File: config.mk
export PLATFORM = ihp-sg13g2
export DESIGN_NAME = stream_mux_rr_flat
export DESIGN_NICKNAME = d
export VERILOG_FILES = /design/src/rtl/stream_mux_rr_pkg.sv /design/src/rtl/stream_mux_rr_if.sv /design/src/rtl/stream_mux_rr_rr_arbiter.sv /design/src/rtl/stream_mux_rr.sv /design/src/flat_wrapper.sv
export SDC_FILE = /design/constraint.sdc
export NUM_CORES = 1
export LEC_CHECK = 0
export ABC_AREA = 1
export ABC_CLOCK_PERIOD_IN_PS = 1900
export BUFFER_PORTS_ARGS = -buffer_cell sg13g2_buf_2
export CELL_PAD_IN_SITES_DETAIL_PLACEMENT = 1
export CELL_PAD_IN_SITES_GLOBAL_PLACEMENT = 2
export CORE_MARGIN = 20
export CORE_UTILIZATION = 23
export DETAILED_ROUTE_END_ITERATION = 10
export PLACE_DENSITY_LB_ADDON = 0.1
export SYNTH_ARGS = -nofsm -noshare
export SYNTH_HDL_FRONTEND = slang
export SYNTH_SLANG_ARGS = --single-unit
export TNS_END_PERCENT = 1
File: constraint.sdc
create_clock -name clk_i -period 1.9 [get_ports clk_i]
set_input_delay 0.38 -clock clk_i [delete_from_list [all_inputs] [get_ports clk_i]]
set_output_delay 0.38 -clock clk_i [all_outputs]
set_load 0.1 [all_outputs]
File: src/rtl/stream_mux_rr_pkg.sv
// stream_mux_pkg: shared types and defaults for the stream_mux_rr slice.
//   mode_e          : arbitration mode (round-robin / fixed select)
//   DEF_DATA_WIDTH  : default payload width
//   DEF_NUM_CH      : default number of input channels
//   next_ch()       : wrap-around increment of a channel index
package stream_mux_pkg;

    typedef enum logic {
        MODE_RR    = 1'b0,
        MODE_FIXED = 1'b1
    } mode_e;

    localparam int DEF_DATA_WIDTH = 64;
    localparam int DEF_NUM_CH     = 5;

    // Index following ch, wrapping num_ch-1 back to 0.
    function automatic int next_ch(input int ch, input int num_ch);
        return (ch >= num_ch - 1) ? 0 : ch + 1;
    endfunction

endpackage

File: src/rtl/stream_mux_rr_if.sv
// stream_mux_rr_if: bundles the upstream (N-channel) and downstream
// (single-channel) valid/ready signals of stream_mux_rr.
//   slave  : view of the multiplexer itself
//   master : view of the environment driving/consuming it
// With STREAM_MUX_PKT_LOCK_EN defined, last_i/last_o are added.
interface stream_mux_rr_if
    import stream_mux_pkg::*;
#(
    parameter int DATA_WIDTH = DEF_DATA_WIDTH,
    parameter int NUM_CH     = DEF_NUM_CH,
    parameter int SEL_WIDTH  = $clog2(NUM_CH)
) ();
    logic                         mode_i;
    logic [SEL_WIDTH-1:0]         sel_i;
    logic [NUM_CH-1:0]            valid_i;
    logic [NUM_CH*DATA_WIDTH-1:0] data_i;
    logic [NUM_CH-1:0]            ready_o;
    logic                         valid_o;
    logic [DATA_WIDTH-1:0]        data_o;
    logic [SEL_WIDTH-1:0]         ch_o;
    logic                         ready_i;
`ifdef STREAM_MUX_PKT_LOCK_EN
    logic [NUM_CH-1:0]            last_i;
    logic                         last_o;
`endif

    modport slave (
        input  mode_i, sel_i, valid_i, data_i, ready_i,
        output ready_o, valid_o, data_o, ch_o
`ifdef STREAM_MUX_PKT_LOCK_EN
        , input last_i, output last_o
`endif
    );

    modport master (
        output mode_i, sel_i, valid_i, data_i, ready_i,
        input  ready_o, valid_o, data_o, ch_o
`ifdef STREAM_MUX_PKT_LOCK_EN
        , output last_i, input last_o
`endif
    );
endinterface

File: src/rtl/stream_mux_rr_rr_arbiter.sv
// rr_arbiter: round-robin arbiter with its own pointer register.
//   clk_i, arstn_i : clock, asynchronous active-low reset
//   req            : per-channel request
//   adv_en         : advance pointer past the current winner
//   grant, winner  : one-hot grant and its index (grant==0 -> no winner)
// With STREAM_MUX_PKT_LOCK_EN defined:
//   xfer_en, xfer_ch, xfer_last : a beat moved on xfer_ch; last flag
//   locked                      : arbiter is held on a packet's channel
module rr_arbiter
    import stream_mux_pkg::*;
#(
    parameter int NUM_CH = DEF_NUM_CH,
    parameter int IDX_W  = $clog2(NUM_CH)
) (
    input  logic              clk_i,
    input  logic              arstn_i,
    input  logic [NUM_CH-1:0] req,
    input  logic              adv_en,
`ifdef STREAM_MUX_PKT_LOCK_EN
    input  logic              xfer_en,
    input  logic [IDX_W-1:0]  xfer_ch,
    input  logic              xfer_last,
    output logic              locked,
`endif
    output logic [NUM_CH-1:0] grant,
    output logic [IDX_W-1:0]  winner
);
    logic [IDX_W-1:0]  ptr_reg, ptr_next;
    logic [NUM_CH-1:0] grant_rr;
    logic [IDX_W-1:0]  win_rr;
    logic              rr_hit;
    int                idx;
    logic [IDX_W-1:0]  idx_s;

    // First requester at or above the pointer, wrapping at NUM_CH.
    always_comb begin
        rr_hit = 1'b0;
        win_rr = '0;
        idx    = 0;
        idx_s  = '0;
        for (int i = 0; i < NUM_CH; i++) begin
            idx = int'(ptr_reg) + i;
            if (idx >= NUM_CH) idx = idx - NUM_CH;
            idx_s = IDX_W'(idx);
            if (!rr_hit && req[idx_s]) begin
                rr_hit = 1'b1;
                win_rr = idx_s;
            end
        end
        grant_rr = rr_hit ? (NUM_CH'(1) << win_rr) : '0;
    end

`ifdef STREAM_MUX_PKT_LOCK_EN
    logic             lock_reg;
    logic [IDX_W-1:0] lock_ch_reg;

    // Mid-packet: only the owning channel may be granted.
    assign locked = lock_reg;
    assign grant  = lock_reg ? ((NUM_CH'(1) << lock_ch_reg) & req) : grant_rr;
    assign winner = lock_reg ? lock_ch_reg : win_rr;

    always_ff @(posedge clk_i or negedge arstn_i) begin
        if (!arstn_i) begin
            lock_reg    <= 1'b0;
            lock_ch_reg <= '0;
        end else if (xfer_en) begin
            lock_reg    <= !xfer_last;
            lock_ch_reg <= xfer_ch;
        end
    end
`else
    assign grant  = grant_rr;
    assign winner = win_rr;
`endif

    assign ptr_next = adv_en ? IDX_W'(next_ch(int'(winner), NUM_CH)) : ptr_reg;

    always_ff @(posedge clk_i or negedge arstn_i) begin
        if (!arstn_i) ptr_reg <= '0;
        else          ptr_reg <= ptr_next;
    end
endmodule

File: src/rtl/stream_mux_rr.sv
// stream_mux_rr: N-channel valid/ready stream multiplexer with a single
// registered output stage. Channel choice is round-robin (mode_i=0) or a
// fixed index sel_i (mode_i=1).
//   clk_i, arstn_i : clock, asynchronous active-low reset
//   bus (slave)    : mode_i, sel_i, valid_i, data_i -> ready_o;
//                    valid_o, data_o, ch_o <- ready_i
// Optional: STREAM_MUX_PKT_LOCK_EN adds last_i/last_o and holds arbitration
// on one channel until its packet's last beat.
module stream_mux_rr
    import stream_mux_pkg::*;
#(
    parameter int DATA_WIDTH = DEF_DATA_WIDTH,
    parameter int NUM_CH     = DEF_NUM_CH,
    parameter int SEL_WIDTH  = $clog2(NUM_CH)
) (
    input  logic           clk_i,
    input  logic           arstn_i,
    stream_mux_rr_if.slave bus
);
    mode_e                  mode;
    logic                   load_en;
    logic                   xfer;
    logic                   use_arb;
    logic                   sel_ok;
    logic [NUM_CH-1:0]      arb_grant, fix_grant, grant;
    logic [SEL_WIDTH-1:0]   arb_winner, win;
    logic [DATA_WIDTH-1:0]  ch_data [NUM_CH];

    logic                   valid_reg;
    logic [DATA_WIDTH-1:0]  data_reg;
    logic [SEL_WIDTH-1:0]   ch_reg;

    generate
        for (genvar gi = 0; gi < NUM_CH; gi++) begin : g_unpack
            assign ch_data[gi] = bus.data_i[gi*DATA_WIDTH +: DATA_WIDTH];
        end
    endgenerate

    assign mode    = mode_e'(bus.mode_i);
    assign load_en = !valid_reg || bus.ready_i;

    // Out-of-range select grants nobody.
    assign sel_ok    = ({1'b0, bus.sel_i} < (SEL_WIDTH+1)'(NUM_CH));
    assign fix_grant = sel_ok ? ((NUM_CH'(1) << bus.sel_i) & bus.valid_i) : '0;

`ifdef STREAM_MUX_PKT_LOCK_EN
    logic locked;
    logic last_reg;
    assign use_arb = (mode == MODE_RR) || locked;
`else
    assign use_arb = (mode == MODE_RR);
`endif

    assign grant = use_arb ? arb_grant : fix_grant;
    assign win   = use_arb ? arb_winner : bus.sel_i;

    // ready_o is forced low during reset since the register cannot load.
    assign bus.ready_o = arstn_i ? (grant & {NUM_CH{load_en}}) : '0;
    assign xfer        = |bus.ready_o;

    rr_arbiter #(.NUM_CH(NUM_CH), .IDX_W(SEL_WIDTH)) u_arb (
        .clk_i     (clk_i),
        .arstn_i   (arstn_i),
        .req       (bus.valid_i),
        .adv_en    (xfer && (mode == MODE_RR)),
`ifdef STREAM_MUX_PKT_LOCK_EN
        .xfer_en   (xfer),
        .xfer_ch   (win),
        .xfer_last (bus.last_i[win]),
        .locked    (locked),
`endif
        .grant     (arb_grant),
        .winner    (arb_winner)
    );

    always_ff @(posedge clk_i or negedge arstn_i) begin
        if (!arstn_i) begin
            valid_reg <= 1'b0;
            data_reg  <= '0;
            ch_reg    <= '0;
        end else if (xfer) begin
            valid_reg <= 1'b1;
            data_reg  <= ch_data[win];
            ch_reg    <= win;
        end else if (bus.ready_i) begin
            valid_reg <= 1'b0;
        end
    end

`ifdef STREAM_MUX_PKT_LOCK_EN
    always_ff @(posedge clk_i or negedge arstn_i) begin
        if (!arstn_i)  last_reg <= 1'b0;
        else if (xfer) last_reg <= bus.last_i[win];
    end
    assign bus.last_o = last_reg;
`endif

    assign bus.valid_o = valid_reg;
    assign bus.data_o  = data_reg;
    assign bus.ch_o    = ch_reg;
endmodule

File: src/flat_wrapper.sv
// flat-port wrapper written by rule: the top's interface ports become plain ports
module stream_mux_rr_flat import stream_mux_pkg::*;
#(
    parameter int DATA_WIDTH = DEF_DATA_WIDTH,
    parameter int NUM_CH     = DEF_NUM_CH,
    parameter int SEL_WIDTH  = $clog2(NUM_CH)
)
  (clk_i, arstn_i, bus_mode_i, bus_sel_i, bus_valid_i, bus_data_i, bus_ready_i, bus_ready_o, bus_valid_o, bus_data_o, bus_ch_o);
  stream_mux_rr_if #(.DATA_WIDTH(DATA_WIDTH), .NUM_CH(NUM_CH), .SEL_WIDTH(SEL_WIDTH)) bus_i ();
  input  logic clk_i;
  input  logic arstn_i;
  input wire logic [$bits(bus_i.mode_i)-1:0] bus_mode_i;
  input wire logic [$bits(bus_i.sel_i)-1:0] bus_sel_i;
  input wire logic [$bits(bus_i.valid_i)-1:0] bus_valid_i;
  input wire logic [$bits(bus_i.data_i)-1:0] bus_data_i;
  input wire logic [$bits(bus_i.ready_i)-1:0] bus_ready_i;
  output wire logic [$bits(bus_i.ready_o)-1:0] bus_ready_o;
  output wire logic [$bits(bus_i.valid_o)-1:0] bus_valid_o;
  output wire logic [$bits(bus_i.data_o)-1:0] bus_data_o;
  output wire logic [$bits(bus_i.ch_o)-1:0] bus_ch_o;
  assign bus_i.mode_i = bus_mode_i;
  assign bus_i.sel_i = bus_sel_i;
  assign bus_i.valid_i = bus_valid_i;
  assign bus_i.data_i = bus_data_i;
  assign bus_i.ready_i = bus_ready_i;
  assign bus_ready_o = bus_i.ready_o;
  assign bus_valid_o = bus_i.valid_o;
  assign bus_data_o = bus_i.data_o;
  assign bus_ch_o = bus_i.ch_o;
  stream_mux_rr #(.DATA_WIDTH(DATA_WIDTH), .NUM_CH(NUM_CH), .SEL_WIDTH(SEL_WIDTH)) u_core (.clk_i(clk_i), .arstn_i(arstn_i), .bus(bus_i));
endmodule
# --- Yosys cells after proc, flatten, opt, wreduce, memory -nomap -nowiden ---
# Index checks and enable logic that the tools add are counted.
totals:
  in_bits: 332
  out_inout_bits: 73
  n_memories: 0
  regBits: 71
  ramBits: 0
  wordCells: 82
  rom_bits: 0
  latch_bits: 0
op_classes:
  shifts: 2
  reduce_logical: 13
  order_cmp: 13
  mul: 0
  n_addsub: 10
  bitwise_logic: 4
  n_eq_ne: 0
  mux: 36
  div: 0
op_table:
  columns: ["operator", "n"]
  rows:
  - ["binary-select mux 64 bit (select 3 bit)", 1]
  - ["2-to-1 mux 64 bit", 2]
  - ["2-to-1 mux 3 bit", 12]
  - ["< comparator 3 x 4 -> 1 bit (second input constant)", 5]
  - ["2-to-1 mux 5 bit", 4]
  - [">= comparator 4 x 3 -> 1 bit (second input constant)", 4]
  - ["binary-select mux 1 bit (select 3 bit)", 5]
  - ["subtractor 3 bit (second input constant)", 5]
  - ["2-to-1 mux 1 bit", 12]
  - ["AND 5 bit", 2]
  - ["left shift 1 x 3 -> 5 bit (first input constant)", 2]
  - ["adder 3 x 2 -> 4 bit (second input constant)", 2]
  - [">= comparator 3 bit (second input constant)", 2]
  - ["logical AND 1 bit", 5]
  - ["zero test 1 bit", 5]
  - ["OR reduction 5 bit", 1]
  - ["adder 3 x 1 -> 4 bit (second input constant)", 1]
  - ["adder 3 x 3 -> 4 bit (second input constant)", 1]
  - [">= comparator 4 bit (second input constant)", 1]
  - ["inverter 3 -> 4 bit", 1]
  - ["adder 3 x 1 -> 3 bit (second input constant)", 1]
  - ["< comparator 3 bit (second input constant)", 1]
  - ["nonzero test 2 bit", 1]
  - ["logical OR 1 bit", 1]
  - ["inverter 1 bit", 1]

# --- Logic depth before layout (Yosys ltp) ---
# Gate-level depths: netlist of run 1.
depth:
  ltp_word: 24
  ltp_mapped: 27
  ltp_nobuf: 23

# --- Cells and area by module ---
# A second synthesis of run 1 with hierarchy kept.
hier_totals:
  hier_cells: 1153
  hier_area_um2: 12737.1
by_module_without_submodules:
  columns: ["mod", "area_each_um2", "n_inst", "cells_per_inst", "seq_area_each_um2"]
  rows:
  - ["stream_mux_rr", 11301.9, 1, 992, 3331.2]
  - ["rr_arbiter", 1435.2, 1, 161, 147.0]

# --- Least setup slack after synthesis of run 1 ---
# OpenSTA, ideal clock, no wires.
synth_path:
  path_type: "flip-flop to flip-flop"
  startpoint: "register u_core.u_arb.ptr_reg[2]"
  endpoint: "register u_core.data_reg[25], in the netlist u_core.bus.data_o[25]"
  path_buffers: 4
  synth_period_minus_slack_ps: 2739
  required_ps: 1780
  path_stages_with_launch: 23
  setup_time_ps: 120
  setup_slack_ps: -839
  arrival_time_ps: 2619
  path_cell_list: "dfrbpq_1 > buf_8 > xor2_1 > nand2_2 > nand2_1 > nand3_1 > nand2_1 > nand2b_2 > inv_1 > nand3_1 > nor2b_2 > nand3b_1 > nand3_1 > nand3_1 > a21oi_1 > nor2_1 > nand2_2 > buf_8 > inv_8 > buf_8 > buf_8 > nand2_1 > nand2_1"
synth_via:
  elab_chain_cells: 23
  word_cells_on_any_way: 58
  classes_between: "9 x add/sub; 5 x order compare; 1 x shift; 32 x mux; 2 x bitwise; 9 x reduce/logical"
synth_lines:
  columns: ["item", "line_no", "source"]
  rows:
  - ["from (decl)", "stream_mux_rr_rr_arbiter.sv:28", "logic [IDX_W-1:0] ptr_reg, ptr_next;"]
  - ["from (signal assigned)", "stream_mux_rr_rr_arbiter.sv:80", "else ptr_reg <= ptr_next;"]
  - ["branches (longest 18 deep; another with adder 3 x 1 -> 4 bit)", null, null]
  - ["2-to-1 mux 5 bit *", "stream_mux_rr_rr_arbiter.sv:50", "grant_rr = rr_hit ? (NUM_CH'(1) << win_rr) : '0;"]
  - ["2-to-1 mux 5 bit *", "stream_mux_rr.sv:54", "assign grant = use_arb ? arb_grant : fix_grant;"]
  - ["AND 5 bit *", "stream_mux_rr.sv:58", "assign bus.ready_o = arstn_i ? (grant & {NUM_CH{load_en}}) : '0;"]
  - ["2-to-1 mux 5 bit *", "stream_mux_rr.sv:58", null]
  - ["net bus_ready_o[4]", "flat_wrapper.sv:17", "output wire logic [$bits(bus_i.ready_o)-1:0] bus_ready_o;"]
  - ["OR reduction 5 bit *", "stream_mux_rr.sv:59", "assign xfer = |bus.ready_o;"]
  - ["to (signal assigned)", "stream_mux_rr.sv:83", "data_reg <= ch_data[win];"]
  - ["to (decl)", "stream_mux_rr.sv:30", "logic [DATA_WIDTH-1:0] data_reg;"]
# Mark *: on every way through the listed nets, which the timed path passes. The select of a mux whose other input is x is not followed.
# A chain may end at the register's enable or synchronous reset.

# --- Final worst setup path of run 1 ---
layout_path:
  startpoint: "register u_core.u_arb.ptr_reg[0]"
  endpoint: "output bus_ready_o[2]"
layout_via:
  elab_chain_cells: 22
  word_cells_on_any_way: 52
  classes_between: "9 x add/sub; 5 x order compare; 1 x shift; 28 x mux; 1 x bitwise; 8 x reduce/logical"
layout_lines:
  columns: ["item", "line_no"]
  rows:
  - ["branches (longest 18 deep; another with adder 3 x 1 -> 4 bit)", null]
  - ["2-to-1 mux 5 bit *", "stream_mux_rr_rr_arbiter.sv:50"]
  - ["2-to-1 mux 5 bit *", "stream_mux_rr.sv:54"]
  - ["AND 5 bit *", "stream_mux_rr.sv:58"]
  - ["2-to-1 mux 5 bit *", "stream_mux_rr.sv:58"]
  - ["to (decl)", "flat_wrapper.sv:17"]
# Mark *: on every way between the ends. The select of a mux whose other input is x is not followed.

==> reports/qor.txt, run 1 <==
Largest net degree at the start of global routing = 17
FP Rows = 60
Pins Over Slew Limit = 0
Clock latency on the worst-skew pair = 310 ps
Clock root buffer = buf_8
Worst Hold Class = in2reg
Worst-margin pin slew = 250 ps
Vias per Instance = 5.34
Global route overflow = 0
Share of layout cells above drive strength 1 = 38.2%
Worst Skew = 19.3 ps
Initial antenna violation count = 0
DRT Metal2 WL = 28500 um
Final wirelength = 54400 um
Final Hold Viols = 0
Launch point of the worst hold path = bus_ready_i
Vias in the first global route = 10280
Post-synthesis sequential area ratio = 28.5%
Area grow syn2layout = 61.4%
Max-capacitance violation count = 0
Worst path arrival time = 2050 ps
Syn nets = 1454
Drt first pass iters = 4
Crit share post-route = 128%
Final HPWL DP = 47600 um
Die width = 270 um
Total global-route track usage = 9.56%
Vias post-DR = 9302
CTS Hold Buffers Added = 0
Initial core utilization = 23.4%
Initial DRC count = 325
Core footprint = 0.0521 mm2
RSZ-0062 raised after global routing = yes
Max clock buf depth = 2
Max-fanout violation count = 1
Critical Path RT = 1520 ps
Worst Hold Depth = 2
IO buf count = 404
Setup-failing EPs final = 76
Crit Path Category = reg2out
Netlist cell types = 23
Clk slew on worst S/H paths = 30 ps
Commonest non-fill, non-tap cell in the layout = buf_2
Design area = 0.0197 mm2
Routability congestion estimate from global placement = 0.603
R2R depth = 22
Post-route minimum period = 2430 ps
Failing checks = fanout limit, setup timing
Drc violations = 0
Tot Pwr = 17800 uW
Clock sinks = 71
Routed wl Metal3 = 25100 um
Hold Crit Endpoint = u_core.bus.valid_o
Die area = 0.0730 mm2
Syn_area_per_cell = 10.9 um2
CTS Buf Count = 17
Worst VDD drop = 44.5 mV
N_taps = 0
Syn Inst Count = 1122
Die Ht = 270 um
Power Dens Cells = 904 mW/mm2
Setup TNS = -29180 ps
Final nets = 2067
Status = finished, violations left
CTS tree = built
Yosys warns = 1
Crit-path max FO = 7
Worst slew margin = 90.0%
I/O pin cnt = 405
P_leak = 2.00 uW
Max reg flops = 64
Post-synthesis register bit count = 71
H-Tree Depth = 4
Critical path launch point type = register
Critical Path End Type = output pin
First-pass GRT wire length = 77500 um
Routed wire per std cell = 31.2 um
Metal4 wire length = 735 um
Min setup slack post-route = -530 ps
Most frequent cells in the layout = 454 x buf_2, 427 x nand2_1, 348 x nand3_1, 147 x buf_1, 84 x nand2_2
Reg2reg setup slack = -410 ps
Synthesized area = 0.0122 mm2
Highest Clock Rate = 412 MHz
Routed Antenna Nets = 0
Placement Cell Area = 0.0183 mm2
Reg2reg start = u_core.u_arb.ptr_reg[0]
# diodes = 0
Crit Reg-Reg Endpoint = u_core.bus.data_o[4]
Yosys cell counts, drive strengths merged:
cell type | count | area [um2]
inv | 36 | 210
nand3 | 348 | 3160
nor2 | 21 | 152
nand4 | 5 | 54.4
a21oi | 11 | 99.8
nor3 | 6 | 61.7
nor2b | 6 | 61.7
o21ai | 9 | 81.6
xor2 | 1 | 14.5
buf | 89 | 991
nand2 | 511 | 3750
nand3b | 2 | 25.4
nand2b | 6 | 59.9
dfrbpq | 71 | 3480
critical path: stages, from the launching register on:
cell,delay [ps]
dfrbpq_2,210
xor2_1,140
buf_8,110
nand3_1,80
nand3_1,60
nand3_1,100
nand2_2,80
buf_2,110
nand2_2,50
buf_1,70
inv_1,30
a21oi_1,40
nor2_1,90
nand2_1,80
nor2_2,80
nand3_1,70
nand2_1,60
nand2_2,60
buf_2,80
inv_2,50
buf_16,90
cell families after synthesis:
group | count (synthesis) | share of synthesized area, %
buf+inv | 125 | 9.85
compound gates | 20 | 1.49
simple gates | 905 | 60.0
xor+xnor | 1 | 0.119
flops | 71 | 28.5
metrics by stage:
step                util (%)  worst slack [ps]  hold slack [ps]  cells
global placement        35.2              -504              272   1702
global route            37.8              -729              164   1742
floorplan                  -              -484              349   1122
detailed placement      35.2              -475              278   1702
finish                  37.8              -530              224   1742
CTS                     37.3              -514              207   1743
what timing repair did:
| action | 4_1_cts | 5_1_grt |
|---|---|---|
| gates resized for setup | 45 | 50 |
| endpoints found under the hold margin | 0 | 0 |
| endpoints found under the setup margin | 76 | 76 |
| setup buffers | 15 | 0 |
| pin swaps | 22 | 15 |
where the power goes:
part           internal, uW  switching, uW
combinational          5310           7310
sequential             3060            259
clock                  1270            588
cell type report:
class / instances / area [um2]
clock buffer: 17 / 749
sequential: 71 / 3480
multi-input combinational: 926 / 7830
timing repair buffer: 683 / 7350
inverter: 36 / 225
clock inverter: 9 / 49.0
fill: 4075 / 32500
metal layers:
metal | vias to the layer above | track usage, % | part of all wire (%)
Metal5 | - | 0 | 0
Metal4 | 0 | 0 | 1.4
Metal3 | 87 | 16.0 | 46
Metal2 | 4260 | 22.9 | 52
Metal1 | 4955 | - | -
worst max path at each step:
stage,from,end,slack (ps),cells after the start
floorplan,u_core.u_arb.ptr_reg[2],u_core.bus.data_o[25],-480,20
global placement,u_core.u_arb.ptr_reg[2],u_core.bus.data_o[57],-500,22
detailed placement,u_core.u_arb.ptr_reg[2],u_core.bus.data_o[57],-470,22
CTS,u_core.u_arb.ptr_reg[2],bus_ready_o[2],-510,20
global route,u_core.u_arb.ptr_reg[2],bus_ready_o[1],-730,18
finish,u_core.u_arb.ptr_reg[0],bus_ready_o[2],-530,20
Power figures use the tool's default switching activity.
==> run 2: changes to the inputs <==
--- a/config.mk
+++ b/config.mk
@@ -10,6 +10,7 @@
 export BUFFER_PORTS_ARGS = -buffer_cell sg13g2_buf_2
 export CELL_PAD_IN_SITES_DETAIL_PLACEMENT = 1
 export CELL_PAD_IN_SITES_GLOBAL_PLACEMENT = 2
+export CORE_ASPECT_RATIO = 1.2
 export CORE_MARGIN = 20
 export CORE_UTILIZATION = 23
 export DETAILED_ROUTE_END_ITERATION = 10
==> run 2 against run 1 <==
- the run still ends with fanout limit, setup timing unresolved
- non-clock buffer count shrank 3
- largest cell class unchanged
- register-to-register slack lost 70 ps
- final cell count shrank 0.17%
- clock power is essentially flat
- highest routed layer unchanged
- power shrank 2.4%
- combinational power shrank 3%
- via count shrank 0.97%
- core utilization shrank 0.50 points
- clock skew grew 0.58 ps
- die area grew 0.11%
==> reports/qor.txt, run 2 (synthesis results as in run 1) <==
P_leak = 2.01 uW (+0.74%)
FP Rows = 66 (+10%)
Top delay family on crit path = simple AND/OR/NAND/NOR gates
Max clock buf depth = 2 (unchanged)
Finished Core Util = 37.3% (-0.50 points)
Die Ht = 292 um (+8.1%)
IO buf count = 404 (unchanged)
Slowest cell on crit path = dfrbpq_2
Most frequent cells in the layout = 456 x nand2_1, 453 x buf_2, 348 x nand3_1, 135 x buf_1, 68 x dfrbpq_1
R2R depth = 25 (+14%)
Pins Over Slew Limit = 0 (unchanged)
Worst Skew = 19.9 ps (+0.579 ps)
I/O pin cnt = 405 (unchanged)
Clock sinks = 71 (unchanged)
Crit Path Category = reg2out
Die area = 0.0731 mm2 (+0.11%)
Hold Crit Endpoint = u_core.bus.valid_o
Min setup slack post-route = -595 ps (-64.5 ps)
Share of layout cells above drive strength 1 = 37.2% (-1.0 points)
Commonest non-fill, non-tap cell in the layout = nand2_1
CTS Buf Count = 17 (unchanged)
H-Tree Depth = 4 (unchanged)
Clk slew on worst S/H paths = 30 ps (about the same)
# diodes = 0 (unchanged)
Total global-route track usage = 9.50% (-0.060 points)
Drc violations = 0 (unchanged)
Highest Clock Rate = 401 MHz (-2.6%)
Tot Pwr = 17400 uW (-2.4%)
Crit-path max cell delay = 200 ps (about the same)
Max reg flops = 64 (unchanged)
CTS tree = built
Crit path buf inv count = 6 (-1)
Crit-path max FO = 4 (-3)
CTS Hold Buffers Added = 0 (unchanged)
Max-fanout violation count = 1 (unchanged)
Vias in the first global route = 10431 (+1.5%)
Vias per Instance = 5.30 (-0.80%)
Vias post-DR = 9212 (-0.97%)
Final nets = 2064 (-0.15%)
Clock latency on the worst-skew pair = 320 ps (about the same)
Core footprint = 0.0523 mm2 (+0.35%)
Crit path cell chain = buf_1 > nand2_2 > nand3_1 > nand2_2 > nand2_1 > a21oi_2 > nand2_1 > nand2b_1 > nand3_1 > buf_4 > nor2b_2 > buf_2 > nand3b_1 > nand2_2 > buf_2 > nand2_2 > a21oi_2 > buf_8 > buf_16
Final Hold Viols = 0 (unchanged)
Failing checks = fanout limit, setup timing
Worst path most repeated cell = nand2_2
Max-capacitance violation count = 0 (unchanged)
Power Dens Cells = 891 mW/mm2 (-1.4%)
Final wirelength = 53400 um (-1.7%)
Setup-failing EPs final = 76 (unchanged)
Critical path launch point type = register
Placed Cells = 1695 (-0.41%)
Largest net degree at the start of global routing = 17 (unchanged)
Critical Path End Type = output pin
Critical Path RT = 1520 ps (about the same)
Placement Cell Area = 0.0183 mm2 (-0.15%)
Worst slew margin = 89.9% (-0.11 points)
Area grow syn2layout = 59.8%
Worst path arrival time = 2110 ps (+60 ps)
Routed Antenna Nets = 0 (unchanged)
Design area = 0.0195 mm2 (-0.99%)
Reg2reg start = u_core.u_arb.ptr_reg[1]
Final HPWL DP = 46800 um (-1.7%)
Worst-margin pin slew = 253 ps (+2.76 ps)
Routed wire per std cell = 30.7 um (-1.5%)
Global route overflow = 0 (unchanged)
Crit Reg-Reg Endpoint = u_core.bus.data_o[31]
Worst Hold Class = in2reg
Die width = 250 um (-7.4%)
Drt first pass iters = 4 (unchanged)
Crit share post-route = 131% (+3.4 points)
Clock root buffer = buf_8
Initial antenna violation count = 0 (unchanged)
Fin cells = 1739 (-0.17%)
Post-route minimum period = 2490 ps (+64.5 ps)
Initial core utilization = 23.3% (-0.083 points)
Launch point of the worst hold path = bus_ready_i
Hold_ws = 211 ps (-12.9 ps)
N_taps = 0 (unchanged)
Initial DRC count = 330 (+1.5%)
First-pass GRT wire length = 76400 um (-1.4%)
Worst Hold Depth = 2 (unchanged)
Worst VDD drop = 45.7 mV (+2.7%)
RSZ-0062 raised after global routing = yes
Reg2reg setup slack = -480 ps (-70 ps)
Status = finished, violations left
Routability congestion estimate from global placement = 0.606 (+0.48%)
[run 2: cell types whose count changed in the layout (fill, tap and decap cells not counted), moves of 3 or more]
cell | before | now
inv_2 | 9 | 5
nand2_1 | 427 | 456
buf_1 | 147 | 135
buf_8 | 47 | 53
buf_4 | 18 | 29
buf_16 | 34 | 27
nor3_2 | 1 | 4
nand2_2 | 84 | 55
nor3_1 | 5 | 2
[run 2: cell type report]
cell class,count,area [um2]
Clock buffer,17,749
Inverter,36,229
Sequential cell,71,3480
Timing Repair Buffer,680,7240
Multi-Input combinational cell,926,7750
Clock inverter,9,49.0
Fill cell,4123,32800
[run 2: metal layers]
| layer | vias up | routed length [um] | global-route usage [%] | part of all wire (%) |
|---|---|---|---|---|
| Metal2 | 4178 | 26400 | 21.5 | 49 |
| Metal5 | - | 0 | 0 | 0 |
| Metal1 | 4971 | - | - | - |
| Metal3 | 63 | 26400 | 16.9 | 49 |
| Metal4 | 0 | 604 | 0 | 1.1 |
[run 2: report_power, final]
part / internal [uW] / switching [uW]
Combinational: 5090 / 7150
Sequential: 3060 / 238
Clock: 1280 / 566
Total: 9420 / 7950
[run 2: worst reg2reg max path, stage by stage (launching register included)]
cell and delay, ps:
dfrbpq_2 200, buf_1 80, nand2_2 50, nand3_1 130
nand2_2 60, nand2_1 70, a21oi_2 80, nand2_1 70
nand2b_1 60, nand3_1 90, buf_4 110, nor2b_2 70
buf_2 90, nand3b_1 130, nand2_2 70, buf_2 80
nand2_2 40, a21oi_2 120, buf_1 100, buf_2 70
nor2_2 30, nand2_2 100, buf_4 150, buf_4 110
nand2_1 50, nand2_1 30
[run 2: stage by stage]
step / setup WS, ps / setup TNS (ps)
floorplan: -484 / -34000
detailed placement: -624 / -34170
global route: -889 / -57010
CTS: -585 / -31760
finish: -595 / -35140
global placement: -449 / -31290
[run 2: worst max-delay path by stage]
stage                            startpoint                     to  slack (ps)  cells past startpoint
floorplan           u_core.u_arb.ptr_reg[2]  u_core.bus.data_o[25]        -480                     20
global placement             bus_valid_i[1]  u_core.bus.data_o[10]        -450                     22
detailed placement           bus_valid_i[2]  u_core.bus.data_o[46]        -620                     22
CTS                 u_core.u_arb.ptr_reg[1]         bus_ready_o[0]        -580                     19
global route        u_core.u_arb.ptr_reg[1]         bus_ready_o[0]        -890                     22
finish              u_core.u_arb.ptr_reg[1]         bus_ready_o[4]        -590                     19
[run 2: what timing repair did]
item                                    4_1_cts  5_1_grt
gates resized for setup                      40       22
hold endpoints to repair                      0        0
endpoints found under the setup margin       76       76
setup buffers                                16        3
pin swaps                                    24       11
